## config.mk

```make
export PLATFORM = ihp-sg13g2
export DESIGN_NAME = pwm_distance_multi
export DESIGN_NICKNAME = d
export VERILOG_FILES = /design/src/rtl/pwm_distance_pkg.sv /design/src/rtl/pwm_distance_channel.sv /design/src/rtl/pwm_distance_multi.sv
export SDC_FILE = /design/constraint.sdc
export NUM_CORES = 1
export LEC_CHECK = 0
export ABC_AREA = 1
export ABC_CLOCK_PERIOD_IN_PS = 4400
export BUFFER_PORTS_ARGS = -buffer_cell sg13g2_buf_2
export CORE_MARGIN = 20
export CORE_UTILIZATION = 40
export DETAILED_ROUTE_END_ITERATION = 8
export GPL_TIMING_DRIVEN = 0
export SLEW_MARGIN = 0
export SYNTH_ARGS = -nofsm -noshare
export SYNTH_HDL_FRONTEND = slang
export SYNTH_SLANG_ARGS = --single-unit
export TNS_END_PERCENT = 100
```

## constraint.sdc

```tcl
create_clock -name clk -period 4.4 [get_ports clk]
set_clock_uncertainty 0.1 [all_clocks]
set_input_delay 0.66 -clock clk [delete_from_list [all_inputs] [get_ports clk]]
set_output_delay 0.66 -clock clk [all_outputs]
set_load 0.05 [all_outputs]
```

## src/rtl/pwm_distance_pkg.sv

```systemverilog
// Shared helpers for the multi-channel distance-to-PWM controller:
// counter width, slew-limited step and distance-to-duty mapping.
package pwm_distance_pkg;

  function automatic int unsigned cnt_width(
    input int unsigned period
  );
    return $clog2(period + 1);
  endfunction

  function automatic logic [31:0] sat_step(
    input logic [31:0] cur,
    input logic [31:0] tgt,
    input logic [31:0] step
  );
    logic [31:0] diff;
    if (step == 32'd0) return tgt;
    if (tgt >= cur) begin
      diff = tgt - cur;
      return (diff > step) ? cur + step : tgt;
    end
    diff = cur - tgt;
    return (diff > step) ? cur - step : tgt;
  endfunction

  function automatic logic [31:0] dist_to_duty(
    input logic [63:0] d,
    input logic [63:0] near,
    input logic [63:0] far,
    input int unsigned shift,
    input logic [31:0] period
  );
    logic [63:0] q;
    if (d <= near) return period;
    if (d >= far) return 32'd0;
    q = (far - d) >> shift;
    if (q > {32'd0, period}) return period;
    return q[31:0];
  endfunction

endpackage

```

## src/rtl/pwm_distance_channel.sv

```systemverilog
// One channel: target mapping, slew-limited duty, stale timeout
// and the registered PWM comparator against the shared counter.
module pwm_distance_channel
  import pwm_distance_pkg::*;
#(
  parameter int unsigned DIST_W          = 32,
  parameter int unsigned PERIOD          = 100,
  parameter int unsigned D_NEAR          = 200000,
  parameter int unsigned D_FAR           = 2000000,
  parameter int unsigned SHIFT           = 14,
  parameter int unsigned STEP            = 10,
  parameter int unsigned TIMEOUT_PERIODS = 8,
  parameter int unsigned CNT_W           = 7
) (
  input  logic              clk,
  input  logic              rst_n,
  input  logic [CNT_W-1:0]  cnt_i,
  input  logic              wrap_i,
  input  logic [DIST_W-1:0] distance_i,
  input  logic              valid_i,
  output logic              pwm_o,
  output logic [CNT_W-1:0]  duty_o,
  output logic              stale_o
);

  localparam int unsigned AGE_W = $clog2(TIMEOUT_PERIODS + 1);
  localparam logic [AGE_W-1:0] AGE_MAX = AGE_W'(TIMEOUT_PERIODS);

  logic [CNT_W-1:0] target_q, target_d;
  logic [CNT_W-1:0] duty_q, duty_d;
  logic [AGE_W-1:0] age_q, age_d;
  logic             stale_q, stale_d;
  logic             pwm_q, pwm_d;
  logic [31:0]      map_w;
  logic [31:0]      step_w;

  // Mapped duty of the incoming sample and the next slewed duty.
  always_comb begin
    map_w  = dist_to_duty(64'(distance_i), 64'(D_NEAR),
                          64'(D_FAR), SHIFT, PERIOD);
    step_w = sat_step(32'(duty_q), 32'(target_q), STEP);
  end

  // Next state: duty moves only at wrap; a fresh sample beats timeout.
  always_comb begin
    target_d = target_q;
    duty_d   = duty_q;
    age_d    = age_q;
    stale_d  = stale_q;
    pwm_d    = (cnt_i < duty_q);
    if (wrap_i) begin
      duty_d = step_w[CNT_W-1:0];
      if (age_q != AGE_MAX) age_d = age_q + AGE_W'(1);
    end
    if (valid_i) begin
      target_d = map_w[CNT_W-1:0];
      age_d    = '0;
      stale_d  = 1'b0;
    end else if (wrap_i && (age_d == AGE_MAX)) begin
      target_d = '0;
      stale_d  = 1'b1;
    end
  end

  // Channel state registers.
  always_ff @(posedge clk or negedge rst_n) begin
    if (!rst_n) begin
      target_q <= '0;
      duty_q   <= '0;
      age_q    <= '0;
      stale_q  <= 1'b1;
      pwm_q    <= 1'b0;
    end else begin
      target_q <= target_d;
      duty_q   <= duty_d;
      age_q    <= age_d;
      stale_q  <= stale_d;
      pwm_q    <= pwm_d;
    end
  end

  assign pwm_o   = pwm_q;
  assign duty_o  = duty_q;
  assign stale_o = stale_q;

endmodule

```

## src/rtl/pwm_distance_multi.sv

```systemverilog
// Multi-channel distance-to-PWM controller with one shared
// period counter feeding NUM_CH independent channels.
module pwm_distance_multi
  import pwm_distance_pkg::*;
#(
  parameter int unsigned NUM_CH          = 4,
  parameter int unsigned DIST_W          = 32,
  parameter int unsigned PERIOD          = 100,
  parameter int unsigned D_NEAR          = 200000,
  parameter int unsigned D_FAR           = 2000000,
  parameter int unsigned SHIFT           = 14,
  parameter int unsigned STEP            = 10,
  parameter int unsigned TIMEOUT_PERIODS = 8,
  localparam int unsigned CNT_W          = cnt_width(PERIOD)
) (
  input  logic                         clk,
  input  logic                         rst_n,
  input  logic [NUM_CH-1:0][DIST_W-1:0] distance,
  input  logic [NUM_CH-1:0]            distance_valid,
  output logic [NUM_CH-1:0]            pwm,
  output logic [NUM_CH-1:0][CNT_W-1:0] duty_cycle,
  output logic [NUM_CH-1:0]            stale,
  output logic                         period_start
);

  localparam logic [CNT_W-1:0] LAST = CNT_W'(PERIOD - 1);

  logic [CNT_W-1:0] cnt_q, cnt_d;
  logic             period_start_q, period_start_d;
  logic             wrap;

  // Shared period counter; period_start tracks cnt==0.
  always_comb begin
    wrap           = (cnt_q == LAST);
    cnt_d          = wrap ? '0 : cnt_q + CNT_W'(1);
    period_start_d = (cnt_d == '0);
  end

  // Counter and period_start registers.
  always_ff @(posedge clk or negedge rst_n) begin
    if (!rst_n) begin
      cnt_q          <= '0;
      period_start_q <= 1'b0;
    end else begin
      cnt_q          <= cnt_d;
      period_start_q <= period_start_d;
    end
  end

  assign period_start = period_start_q;

  for (genvar i = 0; i < NUM_CH; i++) begin : g_ch
    pwm_distance_channel #(
      .DIST_W          (DIST_W),
      .PERIOD          (PERIOD),
      .D_NEAR          (D_NEAR),
      .D_FAR           (D_FAR),
      .SHIFT           (SHIFT),
      .STEP            (STEP),
      .TIMEOUT_PERIODS (TIMEOUT_PERIODS),
      .CNT_W           (CNT_W)
    ) u_ch (
      .clk        (clk),
      .rst_n      (rst_n),
      .cnt_i      (cnt_q),
      .wrap_i     (wrap),
      .distance_i (distance[i]),
      .valid_i    (distance_valid[i]),
      .pwm_o      (pwm[i]),
      .duty_o     (duty_cycle[i]),
      .stale_o    (stale[i])
    );
  end

endmodule

```

Yosys cells after proc, flatten, opt, wreduce, memory -nomap -nowiden
Index checks and enable logic that the tools add are counted.
Storage, ports and cells
  register bits: 88
  memory bits (read-only): 0
  output and inout port bits: 37
  bits in latches: 0
  memory bits (writable): 0
  memories: 0
  input port bits: 134
Cells by class
  bitwise logic cells: 0
  $mul: 0
  $add $sub $neg: 25
  magnitude comparators: 28
  shifts and indexed selects: 0
  reductions and logical operators: 9
  mux-type cells: 97
  eq/ne operators: 9
  div/mod/pow operators: 0
Operator list (count)
  7-bit 2-to-1 mux: 49
  32-bit by 4-bit greater-than comparator with 1-bit output (second input constant): 8
  50-bit by 7-bit greater-than comparator with 1-bit output (second input constant): 4
  21-bit by 32-bit subtractor with 33-bit output (first input constant): 4
  32-bit by 21-bit >= comparator with 1-bit output (second input constant): 4
  32-bit by 18-bit less-or-equal comparator with 1-bit output (second input constant): 4
  7-bit by 7-bit subtractor with 8-bit output: 8
  4-bit 2-to-1 mux: 12
  1-bit 2-to-1 mux: 36
  7-bit by 4-bit adder with 7-bit output (second input constant): 4
  7-bit >= comparator: 4
  7-bit < comparator: 4
  7-bit by 4-bit subtractor with 7-bit output (second input constant): 4
  4-bit by 1-bit adder with 4-bit output (second input constant): 4
  4-bit == test (second input constant): 4
  4-bit inequality test (second input constant): 4
  2-bit nonzero test: 4
  7-bit by 1-bit adder with 7-bit output (second input constant): 1
  7-bit == test (second input constant): 1
  7-bit zero test: 1
  1-bit logical AND: 4

Depth between registers and ports, before layout
Gate-level depths: netlist of run 1.
  depth after elaboration: 9
  depth in mapped cells: 18
  depth with buffers taken out: 18

Modules after synthesis
From an unflattened synthesis of run 1, not the netlist that was laid out.
Unflattened totals
  cell total of the unflattened synthesis: 1459
  area total of the unflattened synthesis: 15888.1 sq um
Modules (own cells, without submodules)
  pwm_distance_channel: seq. area each 979.8 sq um, area an instance 3817.3 sq um, times used 4, cells an instance 356
  pwm_distance_multi: seq. area each 391.9 sq um, area an instance 618.7 sq um, times used 1, cells an instance 35

Worst setup path after synthesis of run 1
No wires, ideal clock.
  kind: input to register
  start: in distance[71] in the netlist's numbering
  end: reg g_ch[2].u_ch.target_q[2]
  setup slack: 2.419 ns
  data required time: 4.180 ns
  stages on the path: 16
  library setup time: 0.120 ns
  arrival: 1.761 ns
  path through: inv_2 > nor2_1 > nand3_1 > o21ai_1 > nand2_2 > nand3_1 > buf_8 > nand2_2 > o21ai_1 > nand2_1 > nor2_1 > nor2b_2 > buf_8 > nand3b_1 > nand2_1 > nand2_1
On the way
  longest elaborated chain between the ends: 9
  elaborated cells on any way between the ends: 16
  classes of those cells: 1 x add/sub; 3 x order compare; 12 x mux
RTL lines
  start, declared: line pwm_distance_multi.sv:18  | input logic [NUM_CH-1:0][DIST_W-1:0] distance,
  21-bit by 32-bit subtractor with 33-bit output: line pwm_distance_pkg.sv:36  | q = (far - d) >> shift;
  50-bit by 7-bit greater-than comparator with 1-bit output: line pwm_distance_pkg.sv:37  | if (q > {32'd0, period}) return period;
  1-bit 2-to-1 mux: line pwm_distance_pkg.sv:37
  1-bit 2-to-1 mux: line pwm_distance_pkg.sv:36
  1-bit 2-to-1 mux: line pwm_distance_pkg.sv:35  | if (d >= far) return 32'd0;
  7-bit 2-to-1 mux: line pwm_distance_pkg.sv:38  | return q[31:0];
  7-bit 2-to-1 mux: line pwm_distance_pkg.sv:36
  7-bit 2-to-1 mux *: line pwm_distance_pkg.sv:35
  7-bit 2-to-1 mux *: line pwm_distance_channel.sv:55  | if (valid_i) begin
  end signal, assigned: line pwm_distance_channel.sv:74  | target_q <= target_d;
  end, declared: line pwm_distance_channel.sv:29  | logic [CNT_W-1:0] target_q, target_d;
Every way passes the cells marked *; elsewhere a longest branch is shown, timed or not. The select of a mux whose other input is x is not followed.
A chain may end at the register's enable or synchronous reset.

Worst setup path in the final report of run 1
  start: reg cnt_q[3]
  end: reg g_ch[0].u_ch.duty_q[1]
On the way
  longest elaborated chain between the ends: 1
RTL lines
  start, declared: line pwm_distance_multi.sv:28  | logic [CNT_W-1:0] cnt_q, cnt_d;
  start signal, assigned: line pwm_distance_multi.sv:45  | cnt_q <= cnt_d;
  7-bit == test: line pwm_distance_multi.sv:34  | wrap = (cnt_q == LAST);
  end signal, assigned: line pwm_distance_channel.sv:75  | duty_q <= duty_d;
  end, declared: line pwm_distance_channel.sv:30  | logic [CNT_W-1:0] duty_q, duty_d;
Every way passes these cells.

==> summary.md, run 1 <==
| Metric | Value |
|---|---|
| DR vias/cell | 5.54 |
| Largest net degree at the start of global routing | 17 |
| Clk root buf | buf_8 |
| Required time of the critical path | between 4 and 5 ns |
| Clk pin slew, worst setup/hold paths | 0.03 ns |
| Port buffer count | ~160 |
| Worst R2R Path Depth | 10 |
| Die width | between 200 and 250 um |
| 1st-iter DRT viols | around 370 |
| Kind of critical path | reg -> reg |
| Fmax | approximately 470 MHz |
| Max Cap Viol | 0 |
| Synth top area share | 0.271 |
| Placer Congestion | about 0.58 |
| Crit path buf inv count | 6 |
| Min-delay src | g_ch[3].u_ch.age_q[1] |
| Reg2Reg Capture Point | g_ch[0].u_ch.duty_o[1] |
| H-tree depth | 4 |
| Antenna-violating nets left | 0 |
| Cell taking the most area after synthesis | dfrbpq_1 |
| CTS Hold Buffers Added | 0 |
| Post-Route Utilization | 0.470 |
| TritonRoute pass-1 iters | 4 |
| Synthesis-stage register bit count | about 90 |
| Die H | about 240 um |
| Failing checks | fanout limit |
| CP delay by family, top | buffers and inverters |
| Initial core utilization | 0.407 |
| Total number of yosys warnings | 1 |
| Most common cell in the synthesized netlist | nand2_1 |
| Crit Path Max Fanout | 8 |
| Static Leak | 1360 nW |
| Top Ports | approximately 170 |
| Max-fanout violation count | 1 |
| Total Nets Final | about 1800 |
| CTS Buf Count | 17 |
| Row cnt | 52 |
| DR vias | ~9300 |
| Tapcells | 0 |
| CP cell instances | buf_1, nor3_1, nand2_2, inv_1, buf_2, buf_1, buf_1, buf_1, nand3_1, o21ai_1 |
| Slowest stage delay, CP | ~0.27 ns |
| CP arrival | ~2.2 ns |
| Maximum vdd drop | a little over 4 mV |
| Critical path launch point type | flip-flop |
| CP Capture Type | flip-flop |
| Clk sinks | 88 |
| CTS tree | built |
| Synth area leaders | dfrbpq_1 (27%), nand2_1 (17%), nor2_1 (10%), nand3_1 (6.4%), inv_1 (6.0%) |
| Syn-to-layout area delta | 15.7% |
| Sequential area share after synthesis | 0.271 |
| Worst min path class | reg -> reg |
| DRC Markers | 0 |
| Clk Latency, worst-skew pair | roughly 0.3 ns |
| First-pass GRT wire length | about 57 mm |
| Total grt overflow | 0 |
| Final Critical Period | ~2.1 ns |
| Longest Clk Path Bufs | 2 |
| Mean Syn Cell Area | around 11 um^2 |
| Core Area | approximately 0.039 mm^2 |
| Full die area | 0.0572 mm^2 |
| Slew margin rel. | 0.871 |
| Hold EP | g_ch[3].u_ch.age_q[1] |
| Power density over the cells | about 110 mW/mm^2 |
| Pins Over Slew Limit | 0 |
| Initial antenna violation count | 0 |
| Top FF cell, synth | dfrbpq_1 |
| RSZ-0062 raised after global routing | no |
| Commonest cells in the netlist | nand2_1 (366), nor2_1 (228), inv_1 (175) |
| WL Metal3 | around 16 mm |
| Cell mode on critical path | buf_1 |
| Distinct cells, synth | 36 |
| WL Metal2 | roughly 19 mm |
| R2R setup slack | between 2 and 2.5 ns |
| Vias in the first global route | between 9000 and 10000 |
| Ant diodes | 0 |
| Hold Path Depth | 2 |
| Syn Nets | ~1600 |
| Post-CTS sizing | 0 |
| Worst-margin pin slew | approximately 0.32 ns |
| Setup TNS Final | 0 ns |
| # Post-CTS Setup Buffers | 0 |
| Metal4 wire length | slightly above 700 um |
| Netlist Area Pre-Place | 0.0159 mm^2 |
| GRT Util Overall | 0.0823 |
| Max stage delay cell, worst path | buf_1 |
| Status | finished, violations left |
| Final setup violation count | 0 |
| DPL Wire Length | 29.8 mm |
| Layout cell share with drive strength beyond 1 | 0.167 |
| Total wire length after detailed routing | approximately 36 mm |
| Cell count after synthesis | between 1000 and 1500 |
| Fin crit share | 0.486 |
| Average wire per standard cell | about 21 um |
| Worst r2r src | cnt_q[3] |
| Hold Violations, Final | 0 |
[how the worst max path moves through the flow]
stage                 start                        to  cells after the start
2_1_floorplan  distance[71]  g_ch[2].u_ch.target_q[2]                     16
3_3_place_gp   distance[69]  g_ch[2].u_ch.target_q[2]                     16
3_5_place_dp    distance[2]  g_ch[0].u_ch.target_q[6]                     17
4_1_cts            cnt_q[3]    g_ch[0].u_ch.duty_o[1]                     10
5_1_grt            cnt_q[0]    g_ch[0].u_ch.duty_o[1]                     11
6_report           cnt_q[3]    g_ch[0].u_ch.duty_o[1]                     10
[state kept, by name (all words and copies together) (netlist names)]
signal              flops
cnt_q                   7
period_start            1
g_ch.u_ch.pwm_o         4
g_ch.u_ch.age_q        16
g_ch.u_ch.target_q     28
g_ch.u_ch.stale_o       4
g_ch.u_ch.duty_o       28
[power by group]
part / internal [mW] / total [mW] / switching (mW)
clock: 0.550 / 0.813 / 0.263
combinational: 0.0664 / 0.151 / 0.0846
sequential: 1.08 / 1.08 / 0.000540
[metal layers]
metal   vias to the layer above  part of all wire  GRT usage
Metal5                        -                 0          0
Metal2                     4078              0.53      0.202
Metal3                      126              0.45      0.135
Metal4                        0             0.020          0
Metal1                     5112                 -          -
[kinds of logic (layout without fill, tap and decap cells)]
family,count (synthesis),in the layout,synth area share
simple gates,915,915,0.470
buf+inv,239,457,0.106
xor+xnor,62,62,0.0567
compound gates,159,159,0.0954
flops,88,88,0.271
[placed cells by master, fill, tap and decap left out, types with 2 or more instances in the layout]
cell and instances:
a21o_1 4, a21oi_1 75, a21oi_2 3, a22oi_1 20, and2_1 5, and3_1 5
buf_1 48, buf_16 17, buf_2 175, buf_4 8, buf_8 10, dfrbpq_1 88
inv_1 183, inv_2 13, inv_4 3, nand2_1 366, nand2_2 33, nand2b_1 40
nand2b_2 2, nand3_1 112, nand3b_1 15, nand4_1 21, nor2_1 228, nor2_2 14
nor2b_1 25, nor3_1 37, nor3_2 2, nor4_1 3, o21ai_1 56, or2_1 4
xnor2_1 52, xor2_1 10
[layout make-up]
class	count	area [um^2]
inverters	191	1080
clock inverters	8	43.5
flip-flops and latches	88	4310
repair buffers	193	1700
fillers	2552	20700
multi-input cells	1136	9880
clock buffers	17	749
plain buffers	48	611
[through the flow]
step	std cells	setup WS, ns	power [mW]	area (um^2)	hold slack, ns
floorplan	1463	2.42	1.17	15900	0.164
finish	1681	2.26	2.04	18400	0.186
global placement	1627	2.20	1.24	17400	0.178
global route	1681	2.08	2.10	18400	0.221
detailed placement	1656	2.01	1.24	17600	0.180
CTS	1681	2.26	2.06	18400	0.187
[tightest hold or removal path, stage by stage (launching register included)]
cell,delay (ns)
dfrbpq_1,0.18
a21oi_1,0.04
nor3_1,0.03
Power figures use the tool's default switching activity.
==> run 2, diff against run 1 <==
- ABC_CLOCK_PERIOD_IN_PS: 4400 -> 1800
- clock period: 4.4 -> 1.8 ns (I/O delays scaled with it)
==> summary.md, run 2 (same netlist as run 1, synthesis figures left out) <==
| Metric | Value |
|---|---|
| DR vias/cell | around 5.5 |
| Post-Route Utilization | 0.495 |
| 1st-iter DRT viols | about 430 |
| H-tree depth | 4 |
| Min-delay src | distance_valid[2] |
| Fmax | approximately 580 MHz |
| Max Cap Viol | 0 |
| Full die area | 0.0572 mm^2 |
| Crit Path Max Fanout | 7 |
| Most frequent cells in the layout | nand2_1 (339), nor2_1 (210), buf_2 (185), inv_1 (174), nand3_1 (112) |
| CTS Buf Count | 17 |
| Row cnt | 52 |
| Kind of critical path | reg -> reg |
| Antenna-violating nets left | 0 |
| Hold Violations, Final | 0 |
| CTS tree | built |
| Critical path launch point type | flip-flop |
| Total Nets Final | about 1900 |
| DPL Wire Length | a little under 30 mm |
| Longest Clk Path Bufs | 2 |
| Total wire length after detailed routing | around 37 mm |
| Layout cell share with drive strength beyond 1 | 0.213 |
| Final setup violation count | 0 |
| Final instance area | 0.0193 mm^2 |
| CP arrival | between 1.5 and 2 ns |
| Initial antenna violation count | 0 |
| Clk sinks | between 80 and 90 |
| Clk Latency, worst-skew pair | approximately 0.3 ns |
| Die width | 239 um |
| Fin crit share | 0.964 |
| Total grt overflow | 0 |
| Required time of the critical path | between 1.5 and 2 ns |
| Largest net degree at the start of global routing | 17 |
| Placer Congestion | about 0.58 |
| Setup TNS Final | 0 ns |
| Hold Slack | 0.0843 ns |
| Syn-to-layout area delta | 21.8% |
| Commonest non-fill, non-tap cell in the layout | nand2_1 |
| Core Area | 0.0391 mm^2 |
| Top Ports | between 150 and 200 |
| Worst setup startpoint | g_ch[0].u_ch.duty_o[2] |
| DRC Markers | 0 |
| GRT Util Overall | 0.0832 |
| Reg2Reg Capture Point | g_ch[0].u_ch.duty_o[1] |
| First-pass GRT wire length | 57.4 mm |
| Final Critical Period | between 1.5 and 2 ns |
| Average wire per standard cell | roughly 21 um |
| CP Capture Type | flip-flop |
| Power density over the cells | around 260 mW/mm^2 |
| Max-fanout violation count | 1 |
| TritonRoute pass-1 iters | 4 |
| R2R setup slack | between 0.06 and 0.07 ns |
| Die H | between 200 and 250 um |
| Clk pin slew, worst setup/hold paths | roughly 0.030 ns |
| RSZ-0062 raised after global routing | yes |
| Pins Over Slew Limit | 0 |
| Initial core utilization | 0.407 |
| Failing checks | fanout limit |
| Worst min path class | in -> reg |
| Vias in the first global route | around 9400 |
| Worst r2r src | g_ch[0].u_ch.duty_o[2] |
| Worst R2R Path Depth | 13 |
| Worst setup path end | g_ch[0].u_ch.duty_o[1] |
| Ant diodes | 0 |
| Clk root buf | buf_8 |
| Static Leak | roughly 1300 nW |
| Slew margin rel. | 0.878 |
| Port buffer count | 164 |
| DR vias | between 9000 and 10000 |
| CTS Hold Buffers Added | 0 |
| Maximum vdd drop | around 11 mV |
| Area post-placement | about 0.018 mm^2 |
| Worst-margin pin slew | 0.307 ns |
| Tapcells | 0 |
| Status | finished, violations left |
-- run 2: power by group --
part / internal (mW) / switching (mW)
Combinational: 0.165 / 0.210
Sequential: 2.64 / 0.00133
Clock: 1.34 / 0.646
-- run 2: metal layers --
layer,vias up,track usage,share of wire,wire length (um)
Metal1,5248,-,-,-
Metal2,4204,0.204,0.54,20100
Metal3,151,0.135,0.44,16300
Metal4,0,0,0.021,787
Metal5,-,0,0,0
-- run 2: timing repair --
| item | in CTS | in global routing |
|---|---|---|
| setup buffers | 14 | 62 |
| endpoints found under the setup margin | 46 | 64 |
| pin swaps | 9 | 47 |
| gates cloned | 0 | 0 |
| resized for setup | 22 | 91 |
-- run 2: final cells by class --
type	count	area, um^2
plain buffers	42	557
clock buffers	17	749
clock inverters	8	43.5
fillers	2505	19700
inverters	191	1110
multi-input cells	1136	10100
flip-flops and latches	88	4330
repair buffers	269	2440
-- run 2: worst min path at each step --
| stage | slack [ns] | depth (start not counted) | endpoint |
|---|---|---|---|
| finish | 0.08 | 3 | g_ch[2].u_ch.target_q[0] |
| global route | 0.09 | 3 | g_ch[2].u_ch.target_q[0] |
| CTS | 0.07 | 3 | g_ch[2].u_ch.target_q[0] |
| detailed placement | 0.18 | 2 | g_ch[3].u_ch.age_q[1] |
| global placement | 0.18 | 2 | g_ch[3].u_ch.age_q[1] |
| floorplan | 0.16 | 2 | g_ch[3].u_ch.age_q[1] |
-- run 2: worst max-delay path, cell delays in order, from the launching register on --
cell and delay (ns):
dfrbpq_2 0.25, nor2_2 0.07, nor2_2 0.11, nand2_2 0.08, buf_1 0.08, o21ai_1 0.14, nand2_1 0.08, a21oi_1 0.09
xnor2_1 0.11, nand3_1 0.14, buf_2 0.12, nand3_1 0.05, nand3_1 0.09, o21ai_1 0.07
-- run 2: through the flow --
stage               worst slack (ns)  power (mW)  std cells
CTS                          0.00129        5.02       1694
floorplan                     0.0648        2.85       1463
global placement             -0.0386        3.02       1627
global route                 -0.0528        5.15       1751
detailed placement            -0.334        3.03       1656
finish                        0.0651        5.01       1751
==> run 3, diff against run 2 <==
- CTS_BUF_LIST: unset -> sg13g2_buf_4 sg13g2_buf_8
==> summary.md, run 3 (same netlist as run 1, synthesis figures left out) <==
| Metric | Value |
|---|---|
| Status | finished, violations left |
| Failing checks | fanout limit |
| Largest net degree at the start of global routing | 17 |
| Fin crit share | 0.983 |
| Core Area | around 0.039 mm^2 |
| Die H | 239 um |
| DR vias/cell | 5.49 |
| Static Leak | between 1000 and 1500 nW |
| Final instance area | between 0.015 and 0.02 mm^2 |
| Average wire per standard cell | 21.1 um |
| Maximum vdd drop | 6.42 mV |
| Layout cell share with drive strength beyond 1 | 0.212 |
| Vias in the first global route | between 9000 and 10000 |
| CTS Buf Count | 17 |
| Longest Clk Path Bufs | 2 |
| Required time of the critical path | between 1.5 and 2 ns |
| Post-Route Utilization | 0.488 |
| TritonRoute pass-1 iters | 5 |
| Critical path launch point type | flip-flop |
| Port buffer count | between 150 and 200 |
| Syn-to-layout area delta | 20.1% |
| First-pass GRT wire length | 57.4 mm |
| CP arrival | between 1.5 and 2 ns |
| Total grt overflow | 0 |
| RSZ-0062 raised after global routing | yes |
| DRC Markers | 0 |
| Tapcells | 0 |
| Pins Over Slew Limit | 0 |
| Pre-CTS setup slack | -0.334 ns |
| Antenna-violating nets left | 0 |
| Placer Congestion | just under 0.6 |
| H-tree depth | 4 |
| Total Nets Final | around 1900 |
| Clk Latency, worst-skew pair | about 0.23 ns |
| Final Critical Period | 1.77 ns |
| 1st-iter DRT viols | between 400 and 500 |
| Clk root buf | buf_8 |
| Worst min path class | in -> reg |
| Area post-placement | around 0.018 mm^2 |
| DR vias | slightly below 10000 |
| Initial core utilization | 0.407 |
| Top Ports | 171 |
| Max-fanout violation count | 1 |
| Clk pin slew, worst setup/hold paths | 0.03 ns |
| Kind of critical path | reg -> reg |
| Hold Violations, Final | 0 |
| Total wire length after detailed routing | 37.3 mm |
| Power density over the cells | 223 mW/mm^2 |
| CTS tree | built |
| Worst-margin pin slew | between 0.3 and 0.4 ns |
| DPL Wire Length | around 30 mm |
| CP Capture Type | flip-flop |
| Die width | 239 um |
| Full die area | approximately 0.057 mm^2 |
| Setup TNS Final | 0 ns |
| Row cnt | 52 |
| Ant diodes | 0 |
| Fmax | approximately 570 MHz |
| Hold Slack | ~0.15 ns |
| Max Cap Viol | 0 |
| GRT Util Overall | 0.0828 |
| Clk sinks | between 80 and 90 |
| Most frequent cells in the layout | nand2_1 (344), nor2_1 (208), buf_2 (185), inv_1 (175) |
| Fin worst setup slack | slightly above 0.03 ns |
| Crit Path Max Fanout | 6 |
| Commonest non-fill, non-tap cell in the layout | nand2_1 |
| Slew margin rel. | 0.878 |
| Final setup violation count | 0 |
| Initial antenna violation count | 0 |
-- run 3: path summary, 6_finish.rpt --
kind | from | depth (start not counted) | end | slack [ns]
setup / recovery | cnt_q[1] | 21 | cnt_q[3] | 0.03
hold / removal | distance_valid[2] | 3 | g_ch[2].u_ch.target_q[0] | 0.15
setup reg to reg | cnt_q[1] | 21 | cnt_q[3] | 0.03
hold reg to reg | g_ch[3].u_ch.age_q[1] | 2 | g_ch[3].u_ch.age_q[1] | 0.19
max in group asynchronous | rst_n | 5 | g_ch[1].u_ch.age_q[1] | 0.45
min in group asynchronous | rst_n | 3 | period_start | 0.49
-- run 3: critical path, cell delays in order (launching register included) --
cell,delay (ns)
dfrbpq_1,0.19
buf_8,0.08
nand2_2,0.06
buf_1,0.07
buf_1,0.06
buf_1,0.06
buf_1,0.07
buf_1,0.07
buf_1,0.06
buf_1,0.06
buf_1,0.07
buf_1,0.07
buf_1,0.07
buf_1,0.06
buf_1,0.06
buf_1,0.06
buf_1,0.06
buf_1,0.07
buf_2,0.07
nor2_2,0.06
nor2_1,0.05
nor2_1,0.06
-- run 3: cell type report --
class                      count  area, um^2
timing repair buffer         281        2530
multi-input combinational   1136       10100
fill                        2536       20000
buffer                        41         543
clock buffer                  17         401
sequential                    88        4330
clock inverter                 8        43.5
inverter                     191        1100
-- run 3: power by group --
part           internal, mW  switching, mW
Sequential             2.64        0.00139
Combinational         0.167          0.211
Clock                 0.701          0.529
Total                  3.51          0.741
-- run 3: through the flow --
stage                     std cells  power (mW)
after floorplan                1463        2.85
after global placement         1627        3.02
after detailed placement       1656        3.03
after CTS                      1696        4.26
after global routing           1762        4.39
final                          1762        4.25
-- run 3: layer usage --
metal | part of all wire | global-route usage | routed length [um]
Metal2 | 0.54 | 0.203 | 19900
Metal3 | 0.44 | 0.136 | 16300
Metal4 | 0.026 | 0 | 983
Metal5 | 0.00070 | 0 | 26
-- run 3: what timing repair did --
item                       4_1_cts  5_1_grt
pin swaps                        9       48
hold buffers                     0        0
resized for setup               21       93
setup buffers                   15       73
hold endpoints to repair         0        0
setup endpoints to repair       50       63
